[config.mk]
export PLATFORM = asap7
export DESIGN_NAME = cart_bank_ctrl
export DESIGN_NICKNAME = d
export VERILOG_FILES = /design/src/rtl/cart_pkg.sv /design/src/rtl/cart_addr_map.sv /design/src/rtl/cart_bank_ctrl.sv
export SDC_FILE = /design/constraint.sdc
export NUM_CORES = 1
export LEC_CHECK = 0
export BUFFER_PORTS_ARGS = -buffer_cell BUFx2_ASAP7_75t_R
export CORE_MARGIN = 3
export CORE_UTILIZATION = 45
export CORNER = BC
export CTS_CLUSTER_DIAMETER = 30
export CTS_CLUSTER_SIZE = 24
export DETAILED_ROUTE_END_ITERATION = 6
export PLACE_DENSITY = 0.77
export SLEW_MARGIN = 40
export SYNTH_ARGS = -nofsm -noshare
export SYNTH_HDL_FRONTEND = slang
export SYNTH_SLANG_ARGS = --single-unit
export TNS_END_PERCENT = 20
[constraint.sdc]
# times in ps, capacitances in fF
create_clock -name phi2 -period 410 [get_ports phi2]
set_input_delay 41 -clock phi2 [delete_from_list [all_inputs] [get_ports phi2]]
set_output_delay 41 -clock phi2 [all_outputs]
set_load 1 [all_outputs]
[src/rtl/cart_pkg.sv]
// rtl/cart_pkg.sv - shared mode encoding, strap codes, CCTL windows and OSS bank decode
package cart_pkg;

  typedef enum logic [2:0] {
    M_INIT,
    M_SDX,
    M_OSS043,
    M_OSS034,
    M_CAR16,
    M_XEGS,
    M_OFF
  } mode_e;

  localparam logic [2:0] CFG_CAR16  = 3'b000;
  localparam logic [2:0] CFG_OSS034 = 3'b001;
  localparam logic [2:0] CFG_OSS043 = 3'b010;
  localparam logic [2:0] CFG_SDX    = 3'b011;
  localparam logic [2:0] CFG_XEGS   = 3'b100;

  localparam logic [2:0] SDX_WIN      = 3'b111;
  localparam logic [7:0] XEGS_RB_ADDR = 8'hFF;

  // 043M and 034M differ only in which of banks 1/2 the two middle codes pick
  function automatic logic [1:0] oss_bank_dec(input logic is_043, input logic [3:0] a);
    logic [1:0] bank;
    if (a == 4'b0000) bank = 2'd0;
    else if (!a[3] && a[1:0] == 2'b11) bank = is_043 ? 2'd2 : 2'd1;
    else if (a == 4'b0100) bank = is_043 ? 2'd1 : 2'd2;
    else bank = 2'd3;
    return bank;
  endfunction

endpackage

[src/rtl/cart_addr_map.sv]
// rtl/cart_addr_map.sv - combinational cartridge window to ROM address translation
module cart_addr_map
  import cart_pkg::*;
#(
  parameter int          ROM_AW      = 19,
  parameter int          SDX_BANK_W  = 4,
  parameter int          XEGS_BANK_W = 4,
  parameter int unsigned SDX_BASE    = 'h00000,
  parameter int unsigned OSS043_BASE = 'h20000,
  parameter int unsigned OSS034_BASE = 'h24000,
  parameter int unsigned CAR_BASE    = 'h28000,
  parameter int unsigned XEGS_BASE   = 'h40000
) (
  input  mode_e                  mode,
  input  logic                   rd4,
  input  logic                   rd5,
  input  logic                   s4_n,
  input  logic                   s5_n,
  input  logic [12:0]            cart_a,
  input  logic [SDX_BANK_W-1:0]  sdx_bank,
  input  logic [1:0]             oss_bank,
  input  logic [XEGS_BANK_W-1:0] xegs_bank,
  output logic [ROM_AW-1:0]      rom_a,
  output logic                   rom_sel
);

  logic sel4;
  logic sel5;
  logic [1:0] oss_sel;

  // both selects low is an illegal bus state and must not enable the ROM
  assign sel4    = rd4 & ~s4_n & s5_n;
  assign sel5    = rd5 & ~s5_n & s4_n;
  assign rom_sel = sel4 | sel5;
  assign oss_sel = cart_a[12] ? 2'b11 : oss_bank;

  always_comb begin
    rom_a = '0;
    if (rom_sel) begin
      case (mode)
        M_SDX: begin
          if (rd4)
            rom_a = sel4 ? ROM_AW'(CAR_BASE) + ROM_AW'(cart_a)
                         : ROM_AW'(CAR_BASE + 32'h2000) + ROM_AW'(cart_a);
          else
            rom_a = ROM_AW'(SDX_BASE) + ROM_AW'({sdx_bank, cart_a});
        end
        M_CAR16:
          rom_a = sel4 ? ROM_AW'(CAR_BASE) + ROM_AW'(cart_a)
                       : ROM_AW'(CAR_BASE + 32'h2000) + ROM_AW'(cart_a);
        M_OSS043: rom_a = ROM_AW'(OSS043_BASE) + ROM_AW'({oss_sel, cart_a[11:0]});
        M_OSS034: rom_a = ROM_AW'(OSS034_BASE) + ROM_AW'({oss_sel, cart_a[11:0]});
        M_XEGS:
          rom_a = sel4 ? ROM_AW'(XEGS_BASE) + ROM_AW'({xegs_bank, cart_a})
                       : ROM_AW'(XEGS_BASE) + ROM_AW'({{XEGS_BANK_W{1'b1}}, cart_a});
        default: rom_a = '0;
      endcase
    end
  end

endmodule

[src/rtl/cart_bank_ctrl.sv]
// rtl/cart_bank_ctrl.sv - multi-personality cartridge banking: mode FSM, bank registers, bus outputs
module cart_bank_ctrl
  import cart_pkg::*;
#(
  parameter int          ROM_AW      = 19,
  parameter int          CFG_W       = 3,
  parameter int          SDX_BANK_W  = 4,
  parameter int          XEGS_BANK_W = 4,
  parameter int unsigned SDX_BASE    = 'h00000,
  parameter int unsigned OSS043_BASE = 'h20000,
  parameter int unsigned OSS034_BASE = 'h24000,
  parameter int unsigned CAR_BASE    = 'h28000,
  parameter int unsigned XEGS_BASE   = 'h40000
) (
  input  logic              phi2,
  input  logic              reset,
  input  logic [CFG_W-1:0]  cfg,
  input  logic [12:0]       cart_a,
  input  logic [7:0]        cart_d_in,
  input  logic              s4_n,
  input  logic              s5_n,
  input  logic              cctl_n,
  input  logic              r_w,
  input  logic [7:0]        rom_d_in,
  output logic              rd4,
  output logic              rd5,
  output logic [ROM_AW-1:0] rom_a,
  output logic              rom_ce_n,
  output logic              rom_oe_n,
  output logic [7:0]        cart_d_out,
  output logic              cart_d_oe,
  output logic              led_sdx,
  output logic              led_car
);

  mode_e                  mode_q, mode_d;
  logic                   rd4_q, rd4_d, rd5_q, rd5_d;
  logic [SDX_BANK_W-1:0]  sdx_bank_q, sdx_bank_d;
  logic [1:0]             oss_bank_q, oss_bank_d;
  logic [XEGS_BANK_W-1:0] xegs_bank_q, xegs_bank_d;
  logic                   cctl_wr, rb_hit, rom_sel;
  logic [7:0]             rb_data;
  logic                   unused_d;

  assign cctl_wr  = ~cctl_n & ~r_w;
  assign unused_d = ^cart_d_in;

  always_ff @(posedge phi2) begin
    if (reset) begin
      mode_q      <= M_INIT;
      rd4_q       <= 1'b0;
      rd5_q       <= 1'b0;
      sdx_bank_q  <= '1;
      oss_bank_q  <= '0;
      xegs_bank_q <= '0;
    end else begin
      mode_q      <= mode_d;
      rd4_q       <= rd4_d;
      rd5_q       <= rd5_d;
      sdx_bank_q  <= sdx_bank_d;
      oss_bank_q  <= oss_bank_d;
      xegs_bank_q <= xegs_bank_d;
    end
  end

  always_comb begin
    mode_d      = mode_q;
    rd4_d       = rd4_q;
    rd5_d       = rd5_q;
    sdx_bank_d  = sdx_bank_q;
    oss_bank_d  = oss_bank_q;
    xegs_bank_d = xegs_bank_q;
    case (mode_q)
      M_INIT: begin
        if (cfg == CFG_W'(CFG_CAR16)) begin
          mode_d = M_CAR16; rd4_d = 1'b1; rd5_d = 1'b1;
        end else if (cfg == CFG_W'(CFG_OSS034)) begin
          mode_d = M_OSS034; rd5_d = 1'b1;
        end else if (cfg == CFG_W'(CFG_OSS043)) begin
          mode_d = M_OSS043; rd5_d = 1'b1;
        end else if (cfg == CFG_W'(CFG_SDX)) begin
          mode_d = M_SDX; rd5_d = 1'b1;
        end else if (cfg == CFG_W'(CFG_XEGS)) begin
          mode_d = M_XEGS; rd4_d = 1'b1; rd5_d = 1'b1;
        end else begin
          mode_d = M_OFF;
        end
      end
      // SDX window stays live even when everything is switched off
      M_SDX: begin
        if (cctl_wr && cart_a[7:5] == SDX_WIN) begin
          if (!cart_a[3]) begin
            rd4_d      = 1'b0;
            rd5_d      = 1'b1;
            sdx_bank_d = SDX_BANK_W'({~cart_a[4], ~cart_a[2:0]});
          end else if (!cart_a[2]) begin
            rd4_d = 1'b1;
            rd5_d = 1'b1;
          end else begin
            rd4_d = 1'b0;
            rd5_d = 1'b0;
          end
        end
      end
      // rd5 low in OSS mode means permanently disabled until reset
      M_OSS043, M_OSS034: begin
        if (cctl_wr && rd5_q) begin
          if (cart_a[3]) rd5_d = 1'b0;
          else oss_bank_d = oss_bank_dec(mode_q == M_OSS043, cart_a[3:0]);
        end
      end
      M_XEGS: begin
        if (cctl_wr && cart_a[7:0] != XEGS_RB_ADDR) begin
          xegs_bank_d = cart_d_in[XEGS_BANK_W-1:0];
          rd4_d       = ~cart_d_in[7];
          rd5_d       = ~cart_d_in[7];
        end
      end
      default: ;
    endcase
  end

  cart_addr_map #(
    .ROM_AW     (ROM_AW),
    .SDX_BANK_W (SDX_BANK_W),
    .XEGS_BANK_W(XEGS_BANK_W),
    .SDX_BASE   (SDX_BASE),
    .OSS043_BASE(OSS043_BASE),
    .OSS034_BASE(OSS034_BASE),
    .CAR_BASE   (CAR_BASE),
    .XEGS_BASE  (XEGS_BASE)
  ) u_map (
    .mode     (mode_q),
    .rd4      (rd4_q),
    .rd5      (rd5_q),
    .s4_n     (s4_n),
    .s5_n     (s5_n),
    .cart_a   (cart_a),
    .sdx_bank (sdx_bank_q),
    .oss_bank (oss_bank_q),
    .xegs_bank(xegs_bank_q),
    .rom_a    (rom_a),
    .rom_sel  (rom_sel)
  );

  always_comb begin
    rb_data    = 8'(xegs_bank_q);
    rb_data[7] = ~rd5_q;
  end

  assign rb_hit     = (mode_q == M_XEGS) & ~cctl_n & r_w & (cart_a[7:0] == XEGS_RB_ADDR);
  assign rd4        = rd4_q;
  assign rd5        = rd5_q;
  assign rom_ce_n   = ~rom_sel;
  assign rom_oe_n   = ~rom_sel | ~r_w;
  assign cart_d_oe  = (phi2 & r_w & rom_sel) | rb_hit;
  assign cart_d_out = rb_hit ? rb_data : rom_d_in;
  assign led_sdx    = ~((mode_q == M_SDX) & rd5_q & ~rd4_q);
  assign led_car    = ~((mode_q == M_CAR16) | ((mode_q == M_SDX) & rd4_q) |
                        ((mode_q == M_XEGS) & rd5_q));

endmodule

==> key figures, run 1 <==
Finish
  • Inserted Diodes: 0
  • Final #Nets: 288
  • Finished Cell Area: 25.5 um2
  • Final Instance Count excl. Fillers: 295
  • Commonest non-fill, non-tap cells in the layout: BUFx2, INVx1, AND2x2
  • Fill cells: 273
  • Final Core Density: 0.623
  • Commonest non-fill, non-tap cell in the layout: BUFx2
  • P&R area growth vs syn: 28.4%
  • Share of cells above drive strength 1: 0.506

Setup path
  • Crit-path cells: BUFx2 -> BUFx2 -> INVx1 -> OAI21x1 -> BUFx2
  • Worst Path Buf+Inv: 4
  • Critical path required time: 369 ps
  • Crit-path leading delay family: buffers and inverters
  • Slowest cell on the critical path: BUFx2
  • Startpoint types: clock port
  • Worst Setup End Kind: output pin
  • Data arrival time of the critical path: 272 ps
  • Worst reg2reg path depth: 5
  • Reg2reg setup slack: 173 ps
  • Worst r2r src: mode_q[2]
  • WS Path Type: clock port to output pin
  • Slowest stage delay, CP: 19 ps
  • Cell depth of the worst setup path: 5
  • Worst R2R End: rd5
  • CP max FO: 8
  • Most used cell, CP: BUFx2

Logic synthesis
  • Sequential fraction of the synthesis area: 0.220
  • Synth Register Bits: 15
  • Top cell type's share of synthesized area: 0.220
  • Synth warn: 1
  • Syn Std Cell Area: 19.9 um2
  • Number of distinct library cells after synthesis: 29
  • Largest area contributor in the netlist: DFFHQNx1
  • Syn Area/Cell: 0.106 um2
  • Syn Inst Count: 187
  • Synthesized Nets: 225
  • Synth top area cells: DFFHQNx1, AND2x2, AND3x1

Die
  • Die H: 12.6 um
  • Starting Density: 0.485
  • Rows: 23
  • Num ports: 72
  • Die Footprint: 160 um2
  • Core area: 40.9 um2
  • Die width: 12.6 um

Timing
  • Rel. slew slack: 0.681
  • Final Hold Viols: 0
  • Setup Viol. Count Final: 0
  • RSZ-0062 raised after global routing: no
  • Total Neg Setup Slack: 0 ps
  • Max-slew violations: 0
  • Final Skew: 3.03 ps
  • Worst Max-Slew Pin Slew: 102 ps

Clock tree
  • TritonCTS clock tree: done
  • PostCTS Resize Cnt: 0
  • Worst-path clk slew: 22 ps
  • CTS buffer count: 3
  • H-tree depth: 1
  • Post-CTS setup buffer count: 0
  • Clock buffer depth: 2
  • Hold-fix buffers, CTS: 0
  • Worst-Skew Late Latency: 33 ps
  • Root Buffer: BUFx2

Placement
  • DP Wirelength: 517 um
  • GP Congestion: 0.491
  • Placed Area: 25.2 um2
  • Placed Cells: 291
  • PortBufs: 68

Route
  • Routed wire length: 598 um
  • DR vias/cell: 6.37
  • Wire per inst: 2.03 um
  • DR iter-0 viols: 21
  • DRC: 0
  • 1st-pass router iterations: 4
  • Routed Antenna Nets: 0
  • Vias post-DR: 1878

Min path
  • Worst min path class: primary input to flop
  • Hold Path Depth: 2
  • Hold_sp: reset
  • WHS Endpoint: mode_q[1]

GRT
  • GRT Overall Usage: 0.0430
  • Total gr overflow: 0
  • First-pass GRT wire length: 893 um
  • Largest net degree at the start of global routing: 19
  • Vias in the first global route: 1746

Power and ir drop
  • Static Leak: 16.5 nW
  • Maximum vdd drop: 2.34 mV
  • Power Density: 6370 mW/mm2

Run
  • Max Cap Violations: 0

Outcome
  • Outcome: completed
[worst reg2reg max path: stages, from the launching register on]
cell and delay, ps:
DFFHQNx1 72, INVx1 54, AND3x1 30, AOI211x1 28, OR4x1 34, AOI21x1 9
[final cells by class]
| cell class | instances | area (um2) | area share |
|---|---|---|---|
| clock buffers | 5 | 0.365 | 0.0143 |
| inverters | 23 | 1.05 | 0.0412 |
| repair buffers | 67 | 4.88 | 0.192 |
| well taps | 46 | 1.34 | 0.0526 |
| multi-input cells | 138 | 13.4 | 0.527 |
| clock inverters | 1 | 0.0437 | 0.00172 |
| flip-flops and latches | 15 | 4.37 | 0.172 |
[worst max-delay path by stage]
stage / startpoint / endpoint / slack [ps]
after floorplan: phi2 / cart_d_oe / 152
after global placement: phi2 / cart_d_oe / 137
after detailed placement: phi2 / cart_d_oe / 137
after CTS: phi2 / cart_d_oe / 98
after global routing: phi2 / cart_d_oe / 95
final: phi2 / cart_d_oe / 97
[cell usage after synthesis]
| library cell | instances |
|---|---|
| AND2x2 | 21 |
| AND3x1 | 19 |
| AND4x1 | 1 |
| AND5x1 | 2 |
| AO21x1 | 12 |
| AO21x2 | 4 |
| AO32x1 | 1 |
| AOI211x1 | 1 |
| AOI21x1 | 6 |
| BUFx2 | 5 |
| BUFx3 | 2 |
| BUFx4f | 1 |
| BUFx6f | 2 |
| DFFHQNx1 | 15 |
| INVx1 | 22 |
| INVx2 | 1 |
| INVx3 | 1 |
| NAND2x1 | 18 |
| NAND2x2 | 2 |
| NAND3x1 | 1 |
| NOR2x1 | 6 |
| OA211x2 | 10 |
| OA21x2 | 11 |
| OAI21x1 | 7 |
| OR2x2 | 2 |
| OR3x1 | 8 |
| OR3x2 | 1 |
| OR4x1 | 4 |
| OR4x2 | 1 |
[per-layer routing]
layer / wire, um / GRT usage
M7: 0 / 0
M6: 0 / 0
M5: 98 / 0.0401
M4: 64 / 0.0240
M3: 240 / 0.0737
M2: 194 / 0.0770
[flip-flops by register name, summed over array words and instances (netlist names)]
| name | flops |
|---|---|
| sdx_bank_q | 4 |
| xegs_bank_q | 4 |
| mode_q | 3 |
| oss_bank_q | 2 |
| rd4 | 1 |
| rd5 | 1 |
[kinds of logic (layout without fill, tap and decap cells)]
logic type	count (synthesis)	after routing	share of synthesized area
AOI/OAI and AO/OA	52	52	0.280
buffers and inverters	34	96	0.103
and+or+nand+nor	86	86	0.397
DFF	15	15	0.220
[where the power goes]
part | leakage, nW | switching, mW | total [mW] | internal (mW)
clock network | 0.320 | 0.0208 | 0.0347 | 0.0139
registers | 2.29 | 0.00854 | 0.0674 | 0.0589
logic | 13.9 | 0.0283 | 0.0602 | 0.0320
total | 16.5 | 0.0576 | 0.162 | 0.105
[stage by stage]
step / power [mW] / hold WS [ps] / setup WS, ps
2_1_floorplan: 0.115 / 41.8 / 152
4_1_cts: 0.163 / 21.1 / 97.7
3_5_place_dp: 0.133 / 43.6 / 137
3_3_place_gp: 0.133 / 42.3 / 137
5_1_grt: 0.167 / 21.1 / 94.6
6_report: 0.162 / 21.2 / 97.3
Power figures use the tool's default switching activity.
==> run 2: changes to the inputs <==
==> constraint.sdc (replaced) <==
# times in ps, capacitances in fF
create_clock -name phi2 -period 300 [get_ports phi2]
set_input_delay 30 -clock phi2 [delete_from_list [all_inputs] [get_ports phi2]]
set_output_delay 30 -clock phi2 [all_outputs]
set_load 1 [all_outputs]
==> run 2 against run 1 <==
  * First-iteration DRC count grew 48%
  * Setup slack got worse by 60 ps
  * Worst hold slack worse by 11 ps
  * Utilization is 0.43 points higher
  * Count of clock-buffer cells in the layout is the same
  * Critical path type is now flop to output pin
  * Largest cell class unchanged
  * Cell count grew 0.68%
  * Sequential share of layout area down 0.12 points
==> key figures, run 2 (same netlist as run 1, synthesis figures left out) <==
Outcome
  • Outcome: completed

Die
  • Starting Density: 0.485
  • Die H: 12.6 um
  • Die width: 12.6 um
  • Num ports: 72
  • Rows: 23
  • Die Footprint: 160 um2
  • Core area: 40.9 um2

Route
  • Routed wire length on M3: 243 um
  • DR iter-0 viols: 31
  • DRC: 0
  • Wire per inst: 2.02 um
  • Routed wire length: 599 um
  • Routed length on M4: 72 um
  • Routed Antenna Nets: 0
  • 1st-pass router iterations: 4
  • DR vias/cell: 6.37
  • WL M2: 186 um
  • Vias post-DR: 1891
  • Max layer used: M5

Finish
  • Final Core Density: 0.628
  • Inserted Diodes: 0
  • Commonest non-fill, non-tap cells in the layout: BUFx2, INVx1, AND2x2
  • Share of cells above drive strength 1: 0.510
  • Final #Nets: 290
  • Fill cells: 263
  • P&R area growth vs syn: 29.3%
  • Commonest non-fill, non-tap cell in the layout: BUFx2
  • Largest registers: sdx_bank_q x4, xegs_bank_q x4, mode_q x3

Setup path
  • Worst r2r src: mode_q[2]
  • Critical path required time: 270 ps
  • Data arrival time of the critical path: 233 ps
  • WS Path Type: flop to output pin
  • CP startpoint: mode_q[2]
  • Slowest stage delay, CP: 60 ps
  • Reg2reg setup slack: 89 ps
  • Startpoint types: flop
  • CP max FO: 13
  • Crit-path cells: INVx1 -> AND3x1 -> AO21x1 -> OA211x2 -> OA21x2 -> BUFx2
  • Worst Setup End Kind: output pin
  • Slowest cell on the critical path: DFFHQNx1

Placement
  • DP Wirelength: 516 um
  • GP Congestion: 0.490
  • PortBufs: 68

Clock tree
  • Worst-Skew Late Latency: 33 ps
  • Worst-path clk slew: 21 ps
  • Root Buffer: BUFx2
  • PostCTS Resize Cnt: 0
  • CTS buffer count: 3
  • Post-CTS setup buffer count: 0
  • TritonCTS clock tree: done
  • Clock buffer depth: 2
  • H-tree depth: 1
  • Hold-fix buffers, CTS: 0

GRT
  • Total gr overflow: 0
  • GRT Overall Usage: 0.0439
  • Largest net degree at the start of global routing: 18
  • Vias in the first global route: 1734
  • First-pass GRT wire length: 897 um

Timing
  • Max-slew violations: 0
  • Final Hold Viols: 0
  • Max Fclk: 3810 MHz
  • Final Skew: 2.20 ps
  • Crit share post-route: 0.876
  • Rel. slew slack: 0.784
  • Final min period: 263 ps
  • Worst Max-Slew Pin Slew: 69.1 ps
  • Total Neg Setup Slack: 0 ps
  • RSZ-0062 raised after global routing: no
  • Setup Viol. Count Final: 0

Power and ir drop
  • Reg power frac: 0.392
  • Gate power share: 0.391
  • Static Leak: 16.6 nW
  • Clock power frac: 0.218
  • Switching share of power: 0.358
  • P_int: 144 uW
  • Psw: 80.3 uW
  • Power Density: 8740 mW/mm2
  • Maximum vdd drop: 2.61 mV

Run
  • Max Cap Violations: 0

Min path
  • Worst min path class: primary input to flop
  • Hold_sp: reset
run 2: layer usage:
layer / track usage / vias to the layer above
M7: 0 / -
M6: 0 / 0
M5: 0.0434 / 0
M4: 0.0253 / 68
M3: 0.0746 / 136
M2: 0.0766 / 921
M1: - / 766
run 2: power groups by stage:
stage,logic [mW],clock network [mW],registers (mW)
global placement,0.0879,0.00402,0.0908
detailed placement,0.0882,0.00402,0.0909
CTS,0.0884,0.0498,0.0878
finish,0.0877,0.0488,0.0879
floorplan,0.0676,0.00366,0.0861
global route,0.0926,0.0523,0.0882
run 2: final timing paths:
check,depth (start not counted),to
max reg2reg,5,rd5
min reg2reg,2,oss_bank_q[1]
max,6,rom_a[13]
min,2,mode_q[1]
run 2: final cells by class:
type / count / area [um2] / area share
multi-input cells: 138 / 13.4 / 0.524
repair buffers: 69 / 5.06 / 0.197
flip-flops and latches: 15 / 4.37 / 0.170
well taps: 46 / 1.34 / 0.0522
inverters: 23 / 1.05 / 0.0409
clock buffers: 5 / 0.365 / 0.0142
clock inverters: 1 / 0.0437 / 0.00170
run 2: per-stage QoR:
| step | area [um2] | worst slack [ps] | hold WS, ps | instances | total power [mW] |
|---|---|---|---|---|---|
| CTS | 25.7 | 38.4 | 9.21 | 297 | 0.226 |
| finish | 25.7 | 37.2 | 9.96 | 297 | 0.224 |
| global route | 25.7 | 31.4 | 9.64 | 297 | 0.233 |
| detailed placement | 25.4 | 77.7 | 44.0 | 293 | 0.183 |
| global placement | 25.4 | 77.8 | 42.6 | 293 | 0.183 |
| floorplan | 19.9 | 108 | 31.2 | 187 | 0.157 |
run 2: critical path: cells and delay by family, from the launching register on:
family          cells  cell delay, ps
compound gates      3              57
buf+inv             2              53
flops               1              60
simple gates        1              27
==> run 3: changes to the inputs <==
--- a/config.mk
+++ b/config.mk
@@ -5,6 +5,7 @@
 export SDC_FILE = /design/constraint.sdc
 export NUM_CORES = 1
 export LEC_CHECK = 0
+export ABC_AREA = 1
 export BUFFER_PORTS_ARGS = -buffer_cell BUFx2_ASAP7_75t_R
 export CORE_MARGIN = 3
 export CORE_UTILIZATION = 45
@@ -12,7 +13,7 @@
 export CTS_CLUSTER_DIAMETER = 30
 export CTS_CLUSTER_SIZE = 24
 export DETAILED_ROUTE_END_ITERATION = 6
-export PLACE_DENSITY = 0.77
+export PLACE_DENSITY = 0.76
 export SLEW_MARGIN = 40
 export SYNTH_ARGS = -nofsm -noshare
 export SYNTH_HDL_FRONTEND = slang
==> run 3 against run 2 <==
  * Count of clock-buffer cells in the layout fell by 1
  * Synthesized cell count rose by 3.7%
  * Critical endpoint is now cart_d_out[0]
  * Global-route usage barely moved
  * Area after synthesis rose by 4.5%
  * Setup slack got worse by 25 ps
  * Clock power fell by 1%
  * Power rose by 16%
  * Register-to-register slack improved by 27 ps
  * Cell area rose by 5.4%
  * Critical path depth rose by 2
  * Flip-flop and latch count did not move
==> key figures, run 3 <==
Placement
  • Pre-CTS setup slack: 52.4 ps
  • Placed Cells: 305
  • Placed Area: 26.6 um2
  • DP Wirelength: 536 um
  • PortBufs: 68
  • GP Congestion: 0.507

Logic synthesis
  • Synthesized Nets: 232
  • Most common cell in the synthesized netlist: INVx1
  • Syn Inst Count: 194
  • Largest area contributor in the netlist: DFFHQNx1
  • Syn Std Cell Area: 20.7 um2
  • Synth Register Bits: 15
  • Synth top area cells: DFFHQNx1, OAI21x1, NAND2x1
  • Number of distinct library cells after synthesis: 29
  • Post-synth top cells: INVx1, NAND2x1, OAI21x1
  • Sequential fraction of the synthesis area: 0.211
  • Ys flop type: DFFHQNx1
  • Synth warn: 1
  • Top cell type's share of synthesized area: 0.211
  • Ys async rst share: 0
  • Syn Area/Cell: 0.107 um2

Route
  • Routed wire length: 605 um
  • DR iter-0 viols: 57
  • Routed Antenna Nets: 0
  • Vias post-DR: 1887
  • 1st-pass router iterations: 2
  • Wire per inst: 1.95 um
  • DR vias/cell: 6.07
  • DRC: 0

Setup path
  • CP max FO: 14
  • WS Path Type: flop to output pin
  • Data arrival time of the critical path: 258 ps
  • Worst Setup End Kind: output pin
  • Startpoint types: flop
  • Critical path required time: 270 ps

GRT
  • Total gr overflow: 0
  • First-pass GRT wire length: 913 um
  • Vias in the first global route: 1785
  • Largest net degree at the start of global routing: 16
  • GRT Overall Usage: 0.0443

Finish
  • Commonest non-fill, non-tap cell in the layout: BUFx2
  • P&R area growth vs syn: 30.4%
  • Final #Nets: 302
  • Final Core Density: 0.619
  • Commonest non-fill, non-tap cells in the layout: BUFx2, INVx1, NAND2x1
  • Fill cells: 284
  • Share of cells above drive strength 1: 0.456
  • Inserted Diodes: 0
  • Finished Cell Area: 27.1 um2
  • Final Instance Count excl. Fillers: 311
  • Largest registers: sdx_bank_q x4, xegs_bank_q x4, mode_q x3

Die
  • Die H: 12.8 um
  • Rows: 24
  • Starting Density: 0.474
  • Num ports: 72
  • Die Footprint: 164 um2
  • Die width: 12.8 um
  • Core area: 43.7 um2

Timing
  • Setup Viol. Count Final: 0
  • Total Neg Setup Slack: 0 ps
  • Final Skew: 2.53 ps
  • Final Hold Viols: 0
  • Worst Max-Slew Pin Slew: 75.2 ps
  • Max-slew violations: 0
  • Crit share post-route: 0.959
  • Max Fclk: 3480 MHz
  • Min setup slack post-route: 12.2 ps
  • RSZ-0062 raised after global routing: no
  • Hold WS: 8.68 ps
  • Rel. slew slack: 0.765
  • Final min period: 288 ps

Min path
  • Worst min path class: primary input to flop

Clock tree
  • H-tree depth: 1
  • TritonCTS clock tree: done
  • Hold-fix buffers, CTS: 0
  • CTS buffer count: 3
  • Root Buffer: BUFx2
  • Worst-path clk slew: 24 ps
  • Post-CTS setup buffer count: 0
  • PostCTS Resize Cnt: 0
  • Clock buffer depth: 2
  • Worst-Skew Late Latency: 34 ps

Power and ir drop
  • Power Density: 9620 mW/mm2
  • Static Leak: 17.2 nW
  • Total power: 260 uW
  • Maximum vdd drop: 2.58 mV

Run
  • Max Cap Violations: 0

Outcome
  • Outcome: completed
## run 3: worst max-delay path, cell delays in order (launching register included)
cell	delay, ps
DFFHQNx1	55
INVx4	15
NAND2x2	16
NOR2x2	21
INVx4	12
OR4x2	55
NAND2x1	19
OAI21x1	10
BUFx2	16
## run 3: cells by family after synthesis
kind of cell | count (synthesis) | synth area share
AOI/OAI and AO/OA | 61 | 0.323
buffers and inverters | 38 | 0.103
and+or+nand+nor | 80 | 0.364
DFF | 15 | 0.211
## run 3: power breakdown
part           internal [mW]  total, mW  switching (mW)
clock network         0.0160     0.0481          0.0322
registers             0.0829     0.0923         0.00937
logic                 0.0530      0.120          0.0667
total                  0.152      0.260           0.108
## run 3: layer usage
metal  GRT usage  wire length, um
M3        0.0729              243
M2        0.0816              194
M4        0.0217               71
M6             0                0
M5        0.0450               96
M7             0                0
## run 3: worst paths after layout
| path | from | to | slack [ps] | cells after the start |
|---|---|---|---|---|
| max | mode_q[0] | cart_d_out[0] | 12 | 8 |
| min | reset | rd5 | 9 | 2 |
| max reg2reg | mode_q[1] | rd4 | 115 | 6 |
| min reg2reg | rd4 | rd4 | 46 | 1 |
## run 3: area by class of cell
type / count / area (um2) / share of cell area
multi-input combinational: 141 / 14.2 / 0.526
timing repair buffer: 70 / 5.15 / 0.190
sequential: 15 / 4.37 / 0.162
inverter: 31 / 1.50 / 0.0555
tap: 48 / 1.40 / 0.0517
clock buffer: 4 / 0.292 / 0.0108
clock inverter: 2 / 0.102 / 0.00377
